### src/rtl/hsv_core_issue_regfile_sb.sv
// Issue-stage integer register file: combinational read ports, synchronous write ports,
// hardwired x0, optional write-to-read bypass and a per-register pending-write scoreboard.
module hsv_core_issue_regfile_sb #(
   parameter int XLEN         = 32,
   parameter int NUM_REGS     = 32,
   parameter int NUM_RD_PORTS = 2,
   parameter int NUM_WR_PORTS = 2,
   parameter int BYPASS       = 1,
   localparam int AW          = (NUM_REGS > 1) ? $clog2(NUM_REGS) : 1
) (
   input  logic                         clk_core,
   input  logic                         rst_n,
   input  logic [NUM_RD_PORTS*AW-1:0]   rd_addr,
   output logic [NUM_RD_PORTS*XLEN-1:0] rd_data,
   output logic [NUM_RD_PORTS-1:0]      rd_ready,
   input  logic                         claim_valid,
   input  logic [AW-1:0]                claim_addr,
   input  logic [NUM_WR_PORTS-1:0]      wr_en,
   input  logic [NUM_WR_PORTS*AW-1:0]   wr_addr,
   input  logic [NUM_WR_PORTS*XLEN-1:0] wr_data,
   input  logic                         flush,
   output logic [NUM_REGS-1:0]          pending
);

   logic [XLEN-1:0]     regs [NUM_REGS];
   logic [NUM_REGS-1:0] pending_next;

   // x0 and out-of-range indices are never backed by state.
   function automatic logic live_addr(input logic [AW-1:0] a);
      return (a != '0) && (int'(a) < NUM_REGS);
   endfunction

   always_comb begin
      pending_next = pending;
      if (flush) begin
         pending_next = '0;
      end else begin
         for (int j = 0; j < NUM_WR_PORTS; j++) begin
            if (wr_en[j] && live_addr(wr_addr[j*AW +: AW]))
               pending_next[wr_addr[j*AW +: AW]] = 1'b0;
         end
         // A same-cycle claim names a newer producer, so it beats the clearing write.
         if (claim_valid && live_addr(claim_addr))
            pending_next[claim_addr] = 1'b1;
      end
   end

   always_ff @(posedge clk_core or negedge rst_n) begin
      if (!rst_n) begin
         for (int r = 0; r < NUM_REGS; r++) regs[r] <= '0;
         pending <= '0;
      end else begin
         // Ascending order lets the highest-numbered port win an address collision.
         for (int j = 0; j < NUM_WR_PORTS; j++) begin
            if (wr_en[j] && live_addr(wr_addr[j*AW +: AW]))
               regs[wr_addr[j*AW +: AW]] <= wr_data[j*XLEN +: XLEN];
         end
         pending <= pending_next;
      end
   end

   always_comb begin
      logic [AW-1:0] a;
      rd_data  = '0;
      rd_ready = '1;
      for (int i = 0; i < NUM_RD_PORTS; i++) begin
         a = rd_addr[i*AW +: AW];
         if (live_addr(a)) begin
            rd_data[i*XLEN +: XLEN] = regs[a];
            rd_ready[i]             = !pending[a];
            // Bypass is suppressed under reset so held-reset reads stay zero.
            if (BYPASS != 0 && rst_n) begin
               for (int j = 0; j < NUM_WR_PORTS; j++) begin
                  if (wr_en[j] && wr_addr[j*AW +: AW] == a) begin
                     rd_data[i*XLEN +: XLEN] = wr_data[j*XLEN +: XLEN];
                     rd_ready[i]             = 1'b1;
                  end
               end
            end
         end
      end
   end

endmodule

### config.mk
export PLATFORM = asap7
export DESIGN_NAME = hsv_core_issue_regfile_sb
export DESIGN_NICKNAME = d
export VERILOG_FILES = /design/src/rtl/hsv_core_issue_regfile_sb.sv
export SDC_FILE = /design/constraint.sdc
export NUM_CORES = 2
export LEC_CHECK = 0
export BUFFER_PORTS_ARGS = -buffer_cell BUFx3_ASAP7_75t_R
export CORE_MARGIN = 1
export CORE_UTILIZATION = 45
export CORNER = TC
export DETAILED_ROUTE_END_ITERATION = 10
export SYNTH_ARGS = -nofsm -noshare
export SYNTH_HDL_FRONTEND = slang
export SYNTH_SLANG_ARGS = --single-unit
### constraint.sdc
# times in ps, capacitances in fF
create_clock -name clk_core -period 300 [get_ports clk_core]
set_input_delay 15 -clock clk_core [delete_from_list [all_inputs] [get_ports clk_core]]
set_output_delay 15 -clock clk_core [all_outputs]
set_load 0.5 [all_outputs]
==> flow_summary.toml <==
[placement]
gp_congestion = 0.675
io_buffers = 192
place_ws_ps = -85.2
placed_area_sq_um = 1240
hpwl_microns = 32900

[cts]
cts_tree = "built"
clockBufferDepth = 3
cts-root-buf = "BUFx16f"
cts_sinks = 1024
cts_buffers = 60
cts_htree_levels = 2
clkLatencyLatePin_ps = 103
clk_pin_slew_ps = 19

[global_routing]
grt_pass1_wl_microns = 62300
gr-total-overflow = 0
grt_max_degree = 133
grt_use_total_pct = 19.6
grt_pass1_vias = 85000

[drt]
drcViolationCount = 0
post_drt_wl_per_cell_microns = 4.28
routed_wirelength_microns = 46500
num_vias = 106000
vias_per_cell = 9.72
ant_nets = 0
firstDrtPassIters = 6
first_iter_violations = 4091

[power_and_ir_drop]
swShare_pct = 33.4
seq_power_share_pct = 38.1
p_leak_nw = 1000
p_clk_share_pct = 24.3
p_int_mw = 10.7
pwr-share-comb_pct = 37.6
p_per_area_nw_per_um2 = 12400
switchingPower_mw = 5.37
ir_drop_uv = 7480

[logic_synthesis]
synthTopCellsByArea = "DFFASRHQNx1 34%, OA211x2 18%, NAND2x1 13%, AOI21x1 6.8%, BUFx2 5.5%"
ys_seq_elements = 1024
synthArstFlopShare_pct = 100
synth_cell_type_count = 36
synth_top_area_share_pct = 34.4
synth.most_common_cell = "OA211x2"
synth-seq-area-share_pct = 34.4
synth_warnings = 1
synth_cells = 8732
avgSynthCellArea_sq_um = 0.129
synthesis.area_sq_um = 1130
synth.top_cells.by_count = "1710 x OA211x2, 1662 x NAND2x1, 1024 x DFFASRHQNx1"
yosysTopAreaCell = "DFFASRHQNx1"
synth_ff_type = "DFFASRHQNx1"

[setup_path]
critPathMaxFanout = 2
reg2reg_depth = 4
cp-end-kind = "primary output"
reg2reg_to = "pending[1]$_DFF_PN0_"
r2r_slack_ps = 102
required_ps = 285
worst_setup_path_start_kind = "flop"
critical_path_class = "reg2out"
crit_arrival_ps = 414
r2r-start = "pending[1]$_DFF_PN0_"

[final_layout]
fin_area_sq_um = 1300
antenna_cells = 0
drive_gt1_share_pct = 38.1
fin_nets = 10400
fill_cells = 13200
syn2layout_area_growth_pct = 14.8

[timing]
setup_ws_ps = -129
worst_pin_slew_ps = 291
hold-worst-slack_ps = 14.0
drv_slew = 0
skew_ps = 0
setup_violations = 66
timing.fmax_mhz = 2330
hold_viol = 0
final.min_clock_period_ps = 429
fin_crit_sh_pct = 143
rsz0062_at_grt = "yes"
slew_headroom_pct = 9.17

[die]
pin_count = 193
die_height_microns = 52.1
core_sq_um = 2500
dieArea_sq_um = 2710
start_util_pct = 45.2
rows = 185
chipWidth_microns = 52.1

[outcome]
violations = "setup timing"
status = "finished with violations"

[min_path]
hold_start = "wr_data[46]"
min_path_type = "in2reg"
hold_end = "regs[654]$_DFF_PN0_"
holdPathStages = 5

[job]
cap_viol_max_count = 0
[sequential cells by signal, summed over array words and instances (netlist names)]
name     flops
regs       992
pending     32
[layer usage]
layer / wire length, microns / GRT usage, % / vias to the layer above / share of wire (%)
M7: 37 / 0.0648 / - / 0.080
M6: 62 / 0.00680 / 14 / 0.13
M5: 2010 / 4.88 / 72 / 4.3
M4: 9750 / 11.9 / 1223 / 21
M3: 21300 / 38.0 / 11900 / 46
M2: 13400 / 41.9 / 59100 / 29
M1: - / - / 33300 / -
[power groups by stage]
| stage | Clock [mW] | Combinational, mW | Sequential (mW) |
|---|---|---|---|
| 2_1_floorplan | 0 | 4.57 | 6.06 |
| 6_report | 3.90 | 6.04 | 6.13 |
| 3_3_place_gp | 0 | 5.59 | 6.18 |
| 3_5_place_dp | 0 | 5.65 | 6.18 |
| 5_1_grt | 4.00 | 6.23 | 6.17 |
| 4_1_cts | 3.88 | 5.88 | 6.10 |
[per-stage QoR]
step           util, %  power, mW  instances  TNS, ps
3_5_place_dp      49.4       11.8      10400    -4999
6_report          51.9       16.1      10900    -6707
2_1_floorplan        -       10.6       9755        0
3_3_place_gp      49.4       11.8      10400    -4655
5_1_grt           51.9       16.4      10900    -7622
4_1_cts           51.7       15.9      10800    -7844
[worst max-delay path by stage]
| stage | from | end | slack, ps | depth (start not counted) |
|---|---|---|---|---|
| 6_report | regs[603]$_DFF_PN0_ | rd_data[59] | -129 | 7 |
| 5_1_grt | regs[603]$_DFF_PN0_ | rd_data[59] | -139 | 7 |
| 4_1_cts | regs[726]$_DFF_PN0_ | rd_data[54] | -138 | 7 |
| 3_5_place_dp | rd_addr[7] | rd_data[54] | -85 | 9 |
| 3_3_place_gp | rd_addr[7] | rd_data[54] | -83 | 9 |
| 2_1_floorplan | wr_addr[3] | regs[819]$_DFF_PN0_ | 36 | 10 |
[repair_timing]
item / 4_1_cts / 5_1_grt
pin swaps: 113 / 71
endpoints found under the setup margin: 66 / 66
resized for setup: 56 / 6
setup buffers: 48 / 25
gates cloned: 0 / 0
endpoints found under the hold margin: 1581 / 0
hold buffers: 267 / 0
[final cells by class]
class | count | area, sq um | share of cell area [%]
tie cells | 1024 | 44.8 | 3.45
clock inverters | 22 | 2.38 | 0.183
well taps | 557 | 16.2 | 1.25
multi-input cells | 5980 | 629 | 48.5
flip-flops and latches | 1024 | 388 | 29.9
inverters | 665 | 29.4 | 2.27
repair buffers | 1507 | 156 | 12.0
clock buffers | 88 | 30.3 | 2.34
[kinds of logic after synthesis]
family                    synth area share (%)
buffers and inverters                     9.98
DFF                                       34.4
AOI/OAI and AO/OA                         35.0
other                                  0.00387
xor gates and xnor gates                 0.213
and+or+nand+nor                           20.5
[critical path, stage by stage (launching register included)]
cell	delay, ps
DFFASRHQNx1	64
BUFx3	25
NAND2x1	9
OA211x2	37
OR5x1	57
AO221x1	46
OA211x2	49
BUFx3	21
[placed cells by master, fill, tap and decap left out, types with 62 or more instances in the layout]
cell type / n
OA211x2: 1710
NAND2x1: 1662
DFFASRHQNx1: 1024
TIEHIx1: 1024
BUFx3: 825
AOI21x1: 658
INVx1: 645
BUFx6f: 381
AO221x1: 356
OR3x1: 323
NOR2x1: 283
OA21x2: 277
BUFx2: 275
AO21x1: 210
AND2x2: 133
AND3x1: 106
AO222x2: 69
BUFx24: 64
OR5x1: 62
No activity file was read; power rests on OpenSTA's default activity.
